### config.mk
export PLATFORM = ihp-sg13g2
export DESIGN_NAME = pipeline_stall_ctrl
export DESIGN_NICKNAME = d
export VERILOG_FILES = /design/src/rtl/stall_pkg.sv /design/src/rtl/warmup_counter.sv /design/src/rtl/pipeline_stall_ctrl.sv
export SDC_FILE = /design/constraint.sdc
export NUM_CORES = 1
export LEC_CHECK = 0
export BUFFER_PORTS_ARGS = -buffer_cell sg13g2_buf_2
export CAP_MARGIN = 5
export CORE_AREA = 20 20 83 86
export DETAILED_ROUTE_END_ITERATION = 10
export DIE_AREA = 0 0 103 106
export HOLD_SLACK_MARGIN = 0.03
export PLACE_DENSITY = 0.3
export SLEW_MARGIN = 20
export SYNTH_ARGS = -nofsm -noshare
export SYNTH_HDL_FRONTEND = slang
export SYNTH_SLANG_ARGS = --single-unit
### constraint.sdc
create_clock -name clk -period 1.2 [get_ports clk]
set_input_delay 0.24 -clock clk [delete_from_list [all_inputs] [get_ports clk]]
set_output_delay 0.24 -clock clk [all_outputs]
set_load 0.01 [all_outputs]
### src/rtl/stall_pkg.sv
// stall_pkg: state encoding and counter-width helper shared by the pipeline stall controller.
package stall_pkg;
    typedef enum logic [1:0] {WARMUP, RUN, STALL, FORCE} state_e;
    // Width needed to hold 0..n, never narrower than one bit.
    function automatic int cnt_w(input int n);
        return (n < 1) ? 1 : $clog2(n + 1);
    endfunction
endpackage

### src/rtl/warmup_counter.sv
// warmup_counter: loadable down-counter that saturates at zero; last flags the final counted cycle.
module warmup_counter #(
    parameter int W = 1,
    parameter logic [W-1:0] INIT = '0
) (
    input  logic         clk,
    input  logic         reset,
    input  logic         load,
    input  logic [W-1:0] load_val,
    input  logic         dec,
    output logic         last
);
    logic [W-1:0] cnt_q, cnt_d;
    always_comb cnt_d = load ? load_val : (dec && cnt_q != '0) ? cnt_q - 1'b1 : cnt_q;
    always_ff @(posedge clk or posedge reset)
        if (reset) cnt_q <= INIT;
        else cnt_q <= cnt_d;
    assign last = cnt_q == W'(1);
endmodule

### src/rtl/pipeline_stall_ctrl.sv
// pipeline_stall_ctrl: PC / IF-ID enable control with warm-up window, stall merge and flush priority.
// Define STALL_WATCHDOG_EN to add the forced-release watchdog and sticky stall_timeout flag.
module pipeline_stall_ctrl
    import stall_pkg::*;
#(
    parameter int WARMUP_CYCLES = 1,
    parameter int NUM_REQ = 2,
    parameter int MAX_STALL = 15
) (
    input  logic               clk,
    input  logic               reset,
    input  logic               pc_en_in,
    input  logic [NUM_REQ-1:0] stall_req,
    input  logic               flush,
    output logic               pc_en,
    output logic               ifid_en,
    output logic               ifid_flush,
    output logic               ctrl_valid,
    output logic               stall_active,
    output logic               stall_timeout
);
    localparam int WW = cnt_w(WARMUP_CYCLES);
    localparam state_e RST_STATE = (WARMUP_CYCLES == 0) ? RUN : WARMUP;

    if (NUM_REQ < 1 || MAX_STALL < 2) begin : g_bad_params
        $error("pipeline_stall_ctrl: NUM_REQ must be >= 1 and MAX_STALL >= 2");
    end

    state_e state_q, state_d;
    logic   warm, warm_last, stall_eff, go, wd_fire;

    warmup_counter #(.W(WW), .INIT(WW'(WARMUP_CYCLES))) u_warm (
        .clk     (clk),
        .reset   (reset),
        .load    (1'b0),
        .load_val('0),
        .dec     (warm),
        .last    (warm_last)
    );

    // FORCE masks the stall for one cycle so the pipeline advances once.
    always_comb begin
        warm         = state_q == WARMUP;
        stall_eff    = |stall_req && state_q != FORCE;
        go           = |stall_req && !flush;
        stall_active = !warm && !flush && stall_eff;
        pc_en        = warm || flush || (!stall_eff && pc_en_in);
        ifid_en      = !stall_active;
        ifid_flush   = !warm && flush;
        ctrl_valid   = !warm;
        state_d      = warm ? (warm_last ? RUN : WARMUP) : !go ? RUN : wd_fire ? FORCE : STALL;
    end

    always_ff @(posedge clk or posedge reset)
        if (reset) state_q <= RST_STATE;
        else state_q <= state_d;

`ifdef STALL_WATCHDOG_EN
    localparam int SW = cnt_w(MAX_STALL);
    logic [SW-1:0] stall_cnt_q, stall_cnt_d;
    logic          timeout_q, timeout_d;
    always_comb begin
        wd_fire     = state_q == STALL && stall_cnt_q == SW'(MAX_STALL - 1);
        stall_cnt_d = stall_active ? stall_cnt_q + 1'b1 : '0;
        timeout_d   = timeout_q || state_d == FORCE;
    end
    always_ff @(posedge clk or posedge reset)
        if (reset) begin
            stall_cnt_q <= '0;
            timeout_q   <= 1'b0;
        end else begin
            stall_cnt_q <= stall_cnt_d;
            timeout_q   <= timeout_d;
        end
    assign stall_timeout = timeout_q;
`else
    assign wd_fire       = 1'b0;
    assign stall_timeout = 1'b0;
`endif
endmodule

==> results of run 1 <==
final cells by class:
| type | instances | area [µm²] |
|---|---|---|
| tie | 1 | 7.26 |
| sequential | 3 | 147 |
| clock inverter | 1 | 5.44 |
| fill | 295 | 3350 |
| clock buffer | 3 | 27.2 |
| timing repair buffer | 10 | 90.7 |
| multi-input combinational | 11 | 127 |
| inverter | 3 | 16.3 |
metrics by stage:
step                      hold WS [ns]   util  area (µm²)  worst slack (ns)  std cells
after floorplan                  0.246      -         305             0.471         19
final                            0.263  0.112         421             0.256         32
after global placement           0.262  0.103         388             0.329         28
after global routing             0.260  0.112         421             0.174         32
after CTS                        0.263  0.112         421             0.250         32
after detailed placement         0.266  0.103         388             0.330         28
registers in the layout (all words and copies together), names as in the netlist:
name,flops
state_q,2
u_warm.last,1
worst max-delay path by stage:
| stage | from | end | cells past startpoint |
|---|---|---|---|
| floorplan | stall_req[0] | pc_en | 3 |
| global placement | stall_req[0] | pc_en | 5 |
| detailed placement | stall_req[0] | pc_en | 5 |
| CTS | state_q[0] | pc_en | 4 |
| global route | state_q[0] | pc_en | 4 |
| finish | state_q[0] | pc_en | 4 |
cell families (layout without fill, tap and decap cells):
family                    after synthesis  count (layout)  synth area share
xor gates and xnor gates                1               1            0.0476
AOI/OAI and AO/OA                       2               2            0.0595
DFF                                     3               3             0.482
other                                   1               1            0.0238
buffers and inverters                   4              17            0.0774
and+or+nand+nor                         8               8             0.310
layout by cell type (no fill, tap or decap), drive strengths merged:
cell / instances
a21oi: 1
and2: 1
buf: 13
dfrbpq: 3
inv: 4
nand3b: 1
nor2: 2
nor2b: 1
nor3: 2
o21ai: 1
or2: 1
tielo: 1
xnor2: 1
routing by layer:
metal	up-vias	track usage	part of all wire
Metal1	84	-	-
Metal2	54	0.0405	0.71
Metal3	0	0.0125	0.29
Metal4	0	0	0
Metal5	-	0	0
power groups by stage:
| stage | logic, mW | clock network [mW] | registers [mW] |
|---|---|---|---|
| after global routing | 0.146 | 0.0996 | 0.180 |
| after detailed placement | 0.135 | 0 | 0.179 |
| after global placement | 0.138 | 0 | 0.179 |
| after floorplan | 0.0739 | 0 | 0.177 |
| final | 0.131 | 0.0852 | 0.178 |
| after CTS | 0.136 | 0.0892 | 0.178 |
==> impl_metrics.tcl, run 1 <==
set metrics [dict create \
    swShare 0.302 \
    cts_buffers 3 \
    netlist_top_cells_area "dfrbpq_1, nor3_2, nor2_2, inv_1, xnor2_1" \
    syn-cell-area_um2 305 \
    ant_nets 0 \
    io_pins 12 \
    ys_seq_elements 3 \
    cp_num_buf_inv 1 \
    drv_cap 0 \
    route.detailed.drc 0 \
    grt_pass1_vias 158 \
    required_ns 0.96 \
    portBuffers 10 \
    whs_path_depth 2 \
    taps 0 \
    p_seq_frac 0.451 \
    cts_post_setup_buffers_inserted 0 \
    fmax_mhz 1060 \
    synth_cell_type_count 13 \
    p_per_area_mw_per_mm2 936 \
    yosysSeqAreaShare 0.482 \
    reg2reg_slack_ns 0.63 \
    internal_power_mw 0.275 \
    wl_per_cell_um 24.9 \
    worst-slew-pin-transition_ns 0.117 \
    p_switching_mw 0.119 \
    power.leakage_nw 208 \
    die_y_um 106 \
    wl_metal2_um 565 \
    die_area_mm2 0.0109 \
    setup_viol 0 \
    crit_chain "and2_1 > o21ai_1 > nand3b_1 > buf_2" \
    setup-tns-final_ns 0 \
    clock_sink_count 3 \
    holdPathEnd "state_q[1]" \
    vias 138 \
    yosys.area.top_type "dfrbpq_1" \
    ctsHoldBuffers 0 \
    syn_to_final_growth_pct 38.1 \
    skew_ns 0.00238 \
    yosysWarningCount 1 \
    grt_usage 0.0121 \
    hp-class "primary input to register" \
    ir_worst_vdd_mv 1.61 \
    rr_endpoint "state_q[0]" \
    synth.top_cell.area_share 0.482 \
    crit_type "register to output port" \
    core_area_mm2 0.00377 \
    worstSetupEndpointType "output port" \
    antenna_found_initial 0 \
    cts_max_level 1 \
    cts_tree "built" \
    hold_start "flush" \
    total_power_mw 0.394 \
    cp_top_family "flip-flops" \
    grt_max_degree 6 \
    cts-root-buf "buf_2" \
    slew_viol_final 0 \
    synthFlopType "dfrbpq_1" \
    r2r_cells 3 \
    reg2reg_from "state_q[0]" \
    syn_nets 25 \
    insertion_delay_ns 0.14 \
    rows 16 \
    clock_path_buffers 2 \
    grt_pass1_wl_mm 1.14 \
    slowest_stage "dfrbpq_1" \
    slowest_delay_ns 0.20 \
    cts_resized 0 \
    drive_above_1_share 0.531 \
    power.share.combinational 0.333 \
    slew_headroom 0.954 \
    post-route-period-util 0.787 \
    gp_congestion 0.475 \
    vias_per_cell 4.31 \
    hold_violations 0 \
    power.clock.fraction 0.216 \
    outcome "complete, no violations" \
    dr_wl_metal3_um 232 \
    die_x_um 103 \
    final_nets 39 \
    fin_crit_ns 0.944 \
    synth_cells 19 \
    first_iter_violations 5 \
    drv_fanout 0 \
    wl_metal4_um 0 \
    clkSlewWorstSetupHoldPaths_ns 0.03 \
    cp.arrival_ns 0.70 \
    drt_first_pass_iters 2 \
    synth_top_cells_by_count "dfrbpq_1, inv_1, nor2_2, nor3_2" \
    finalWirelength_um 797 \
    syn_avg_cell_area_um2 16.0 \
    grt_setup_unrepaired "no" \
    worstPathMaxFanout 3 \
    overflow 0 \
    initial_core_util 0.0808 \
    start_kind "register" \
    antennaDiodeCount 0 \
]
No activity file was read; power rests on OpenSTA's default activity.
==> run 2, diff against run 1 <==
Settings changed: ABC_AREA set to 1.
Clock period 1.2 ns to 0.9 ns, I/O delays scaled along.
==> run 2 against run 1 <==
Against the previous run:
- area after synthesis up 4.8%
- synthesized cell count is 32% higher
- worst hold slack worse by 0.025 ns
- sequential share of layout area decreased by 2.5 points
- first-iteration DRC count shrank 60%
- largest cell class unchanged
- routed wire length fell by 3.4%
- sequential power increased by 32%
- core utilization up 1.0 points
- die area unchanged
- critical endpoint is now ifid_en
==> impl_metrics.tcl, run 2 <==
set metrics [dict create \
    outcome "complete, no violations" \
    start_kind "register" \
    rows 16 \
    drv_fanout 0 \
    drive_above_1_share 0.512 \
    p_seq_frac 0.437 \
    pre_cts_ws_ns 0.129 \
    placed_area_um2 403 \
    hp-class "primary input to register" \
    ant_nets 0 \
    largest-register "state_q" \
    setup_viol 0 \
    worst-slew-pin-transition_ns 0.0927 \
    grt_setup_unrepaired "yes" \
    antenna_found_initial 0 \
    grt_pass1_wl_mm 1.08 \
    dr_wl_metal3_um 291 \
    slowest_delay_ns 0.19 \
    drv_cap 0 \
    syn_nets 31 \
    final_nets 48 \
    post-route-period-util 0.956 \
    yosys.area.top_type "dfrbpq_1" \
    finalWirelength_um 770 \
    yosys.cell_count.top_type "nand2_1" \
    wl_metal4_um 0 \
    io_pins 12 \
    first_iter_violations 2 \
    worstSetupEndpointType "output port" \
    syn_to_final_growth_pct 43.8 \
    die_area_mm2 0.0109 \
    core_area_mm2 0.00377 \
    yosysWarningCount 1 \
    worstPathMaxFanout 3 \
    cts_max_level 1 \
    wl_per_cell_um 18.8 \
    syn-cell-area_um2 319 \
    crit_type "register to output port" \
    cts_buffers 3 \
    grt_usage 0.0116 \
    portBuffers 10 \
    taps 0 \
    fin_hold_ws_ns 0.238 \
    p_per_area_mw_per_mm2 1170 \
    hold_violations 0 \
    slew_viol_final 0 \
    largest_register_ffs 2 \
    grt_max_degree 4 \
    slowest_stage "dfrbpq_2" \
    drt_first_pass_iters 2 \
    syn_avg_cell_area_um2 12.8 \
    die_x_um 103 \
    insertion_delay_ns 0.14 \
    antennaDiodeCount 0 \
    initial_core_util 0.0846 \
    netlist_top_cells_area "dfrbpq_1, nand2_1, nor2_2, inv_1, inv_2" \
    yosysSeqAreaShare 0.460 \
    final_common_cell "buf_2" \
    crit_chain "nor2_2 > nor2_2 > inv_2 > nor2_2 > inv_2 > buf_2" \
    wl_metal2_um 479 \
    required_ns 0.72 \
    p_switching_mw 0.156 \
    vias_per_cell 3.93 \
    fin_crit_ns 0.860 \
    vias 161 \
    synth_cells 25 \
    cts-root-buf "buf_2" \
    ys_seq_elements 3 \
    route.detailed.drc 0 \
    cts_tree "built" \
    final_cell_mix "buf_2, inv_1, nand2_1" \
    grt_pass1_vias 158 \
    fmax_mhz 1160 \
    power.leakage_nw 206 \
    cpMostUsedCell "nor2_2" \
    synth_cell_type_count 11 \
    finalWorstSetupSlack_ns 0.0398 \
    cp.arrival_ns 0.68 \
    clkSlewWorstSetupHoldPaths_ns 0.03 \
    internal_power_mw 0.381 \
    clock_sink_count 3 \
    skew_ns 0.000435 \
    power.share.combinational 0.354 \
    swShare 0.291 \
    ctsHoldBuffers 0 \
    final_cell_area_um2 459 \
    synth_top_cells_by_count "nand2_1, inv_1, dfrbpq_1, inv_2, nor2_2" \
    power.clock.fraction 0.209 \
    gp_congestion 0.490 \
    ir_worst_vdd_mv 4.00 \
    die_y_um 106 \
    synth.top_cell.area_share 0.460 \
    overflow 0 \
    clock_path_buffers 2 \
    synthFlopType "dfrbpq_1" \
    slew_headroom 0.963 \
]
## run 2: metrics by stage
step / power (mW) / std cells / util / TNS [ns]
2_1_floorplan: 0.326 / 25 / - / 0
3_3_place_gp: 0.405 / 34 / 0.107 / 0
3_5_place_dp: 0.405 / 34 / 0.107 / 0
4_1_cts: 0.520 / 38 / 0.115 / 0
5_1_grt: 0.580 / 41 / 0.122 / -0.0105
6_report: 0.537 / 41 / 0.122 / 0
## run 2: metal layers
metal | share of wire | global-route usage
Metal5 | 0 | 0
Metal4 | 0 | 0
Metal3 | 0.38 | 0.0161
Metal2 | 0.62 | 0.0326
## run 2: repair_timing
item | in CTS | in global routing
resized for setup | 0 | 1
setup buffers | 0 | 3
setup endpoints to repair | 0 | 2
## run 2: power groups by stage
stage	combinational [mW]	clock, mW	sequential (mW)
6_report	0.190	0.112	0.235
4_1_cts	0.173	0.116	0.231
5_1_grt	0.217	0.129	0.235
3_3_place_gp	0.172	0	0.233
3_5_place_dp	0.172	0	0.233
2_1_floorplan	0.0958	0	0.230
## run 2: area by class of cell
class	count	area, µm²
clock inverters	1	5.44
inverters	7	43.5
repair buffers	13	112
fillers	301	3310
flip-flops and latches	3	149
tie cells	1	7.26
clock buffers	3	27.2
multi-input cells	13	114
## run 2: cell families after synthesis
family / synth area share
AOI/OAI and AO/OA: 0.0284
buffers and inverters: 0.159
DFF: 0.460
other: 0.0227
and+or+nand+nor: 0.330
## run 2: final timing paths
path	to	depth (start not counted)	slack, ns	start
min reg2reg	u_warm.last	2	0.29	u_warm.last
max reg2reg	state_q[0]	5	0.30	state_q[0]
min in group asynchronous	state_q[0]	2	0.29	reset
min	state_q[1]	4	0.24	flush
max in group asynchronous	u_warm.last	2	0.59	reset
max	ifid_en	6	0.04	state_q[0]
## run 2: worst max-delay path: cells and delay by family, from the launching register on
family | cells | cell delay, ns
buffers and inverters | 3 | 0.15
DFF | 1 | 0.19
and+or+nand+nor | 3 | 0.20
==> run 3, diff against run 2 <==
Settings changed: ABC_AREA 1 to unset, CORE_AREA 20 20 83 86 to 18 18 81 84, DIE_AREA 0 0 103 106 to 0 0 99 102.
==> run 3 against run 2 <==
Against the previous run:
- sequential power is 3% higher
- highest routed layer unchanged
- sequential cell count did not move
- register-to-register slack gained 0.03 ns
- global-route usage increased by 0.17 points
- combinational power fell by 6%
- critical path depth is 2 lower
==> impl_metrics.tcl, run 3 (synthesis gave the netlist of run 1 again) <==
set metrics [dict create \
    gp_congestion 0.452 \
    cp_num_buf_inv 1 \
    die_y_um 102 \
    route.detailed.drc 0 \
    total_power_mw 0.533 \
    drt_first_pass_iters 2 \
    antenna_found_initial 0 \
    ctsHoldBuffers 0 \
    grt_pass1_vias 163 \
    reg2reg_slack_ns 0.33 \
    ant_nets 0 \
    cts_tree "built" \
    final_nets 39 \
    hp-class "primary input to register" \
    grt_pass1_wl_mm 1.17 \
    largest_register_ffs 2 \
    cts_max_level 1 \
    start_kind "register" \
    die_area_mm2 0.0101 \
    outcome "complete, no violations" \
    grt_setup_unrepaired "yes" \
    rows 17 \
    rr_endpoint "state_q[0]" \
    skew_ns 0.000120 \
    vias 139 \
    portBuffers 10 \
    setup_viol 0 \
    fin_crit_ns 0.869 \
    r2r_cells 3 \
    insertion_delay_ns 0.14 \
    worstSetupEndpointType "output port" \
    whs_path_depth 2 \
    final_cell_mix "buf_2, inv_1, nor2_2, nor3_2, dfrbpq_2" \
    fmax_mhz 1150 \
    grt_usage 0.0132 \
    post-route-util 0.106 \
    slew_viol_final 0 \
    drv_cap 0 \
    cp.arrival_ns 0.69 \
    required_ns 0.72 \
    clkSlewWorstSetupHoldPaths_ns 0.03 \
    taps 0 \
    reg2reg_from "state_q[1]" \
    slowest_stage "dfrbpq_2" \
    wl_per_cell_um 24.6 \
    slowest_delay_ns 0.19 \
    initial_core_util 0.0760 \
    largest-register "state_q" \
    cp_top_family "flip-flops" \
    grt_max_degree 6 \
    worstPathMaxFanout 3 \
    ir_worst_vdd_mv 1.90 \
    crit_chain "and2_1 > o21ai_1 > nand3b_1 > buf_2" \
    finalWirelength_um 786 \
    first_iter_violations 4 \
    drv_fanout 0 \
    cts-root-buf "buf_2" \
    power.leakage_nw 223 \
    crit_type "register to output port" \
    holdPathEnd "state_q[1]" \
    worst-slew-pin-transition_ns 0.118 \
    cts_buffers 3 \
    overflow 0 \
    hold_violations 0 \
    hpwlAfterDp_um 674 \
    io_pins 12 \
    clock_path_buffers 2 \
    vias_per_cell 4.34 \
    startpoint "state_q[0]" \
    p_per_area_mw_per_mm2 1260 \
    core_area_mm2 0.00401 \
    post-route-period-util 0.966 \
    die_x_um 99 \
    antennaDiodeCount 0 \
    slew_headroom 0.953 \
    hold_start "flush" \
    final_common_cell "buf_2" \
    syn_to_final_growth_pct 39.3 \
    drive_above_1_share 0.594 \
    clock_sink_count 3 \
]
-- run 3: worst max path at each step --
stage	endpoint	slack, ns	depth (start not counted)
after floorplan	ifid_en	0.25	3
after global placement	pc_en	0.15	5
after detailed placement	pc_en	0.15	5
after CTS	pc_en	0.008	4
after global routing	pc_en	-0.05	4
final	pc_en	0.03	4
-- run 3: stage by stage --
stage / setup slack [ns] / std cells / setup TNS (ns) / hold WS, ns / area, µm²
3_3_place_gp: 0.146 / 28 / 0 / 0.261 / 388
2_1_floorplan: 0.248 / 19 / 0 / 0.241 / 305
6_report: 0.0310 / 32 / 0 / 0.209 / 425
3_5_place_dp: 0.145 / 28 / 0 / 0.271 / 388
5_1_grt: -0.0471 / 32 / -0.0474 / 0.200 / 425
4_1_cts: 0.00778 / 32 / 0 / 0.208 / 421
-- run 3: layout make-up --
type / count / area [µm²]
fill: 314 / 3590
sequential: 3 / 151
multi-input combinational: 11 / 127
timing repair buffer: 10 / 90.7
clock buffer: 3 / 27.2
inverter: 3 / 16.3
tie: 1 / 7.26
clock inverter: 1 / 5.44
-- run 3: worst register-to-register path: stages, from the launching register on --
cell,delay (ns)
dfrbpq_2,0.19
nor2_2,0.12
nor3_2,0.07
a21oi_1,0.06
-- run 3: routing by layer --
layer | track usage | vias to the layer above | wire length, µm
Metal1 | - | 84 | -
Metal2 | 0.0395 | 55 | 458
Metal3 | 0.0160 | 0 | 327
Metal4 | 0 | 0 | 0
Metal5 | 0 | - | 0
-- run 3: where the power goes --
group	switching [mW]	total [mW]	internal, mW
combinational	0.0976	0.178	0.0805
sequential	0.0183	0.243	0.225
clock	0.0432	0.112	0.0683
total	0.159	0.533	0.373
-- run 3: timing repair --
item	4_1_cts	5_1_grt
gates resized for setup	0	2
setup buffers	0	0
endpoints found under the setup margin	0	3
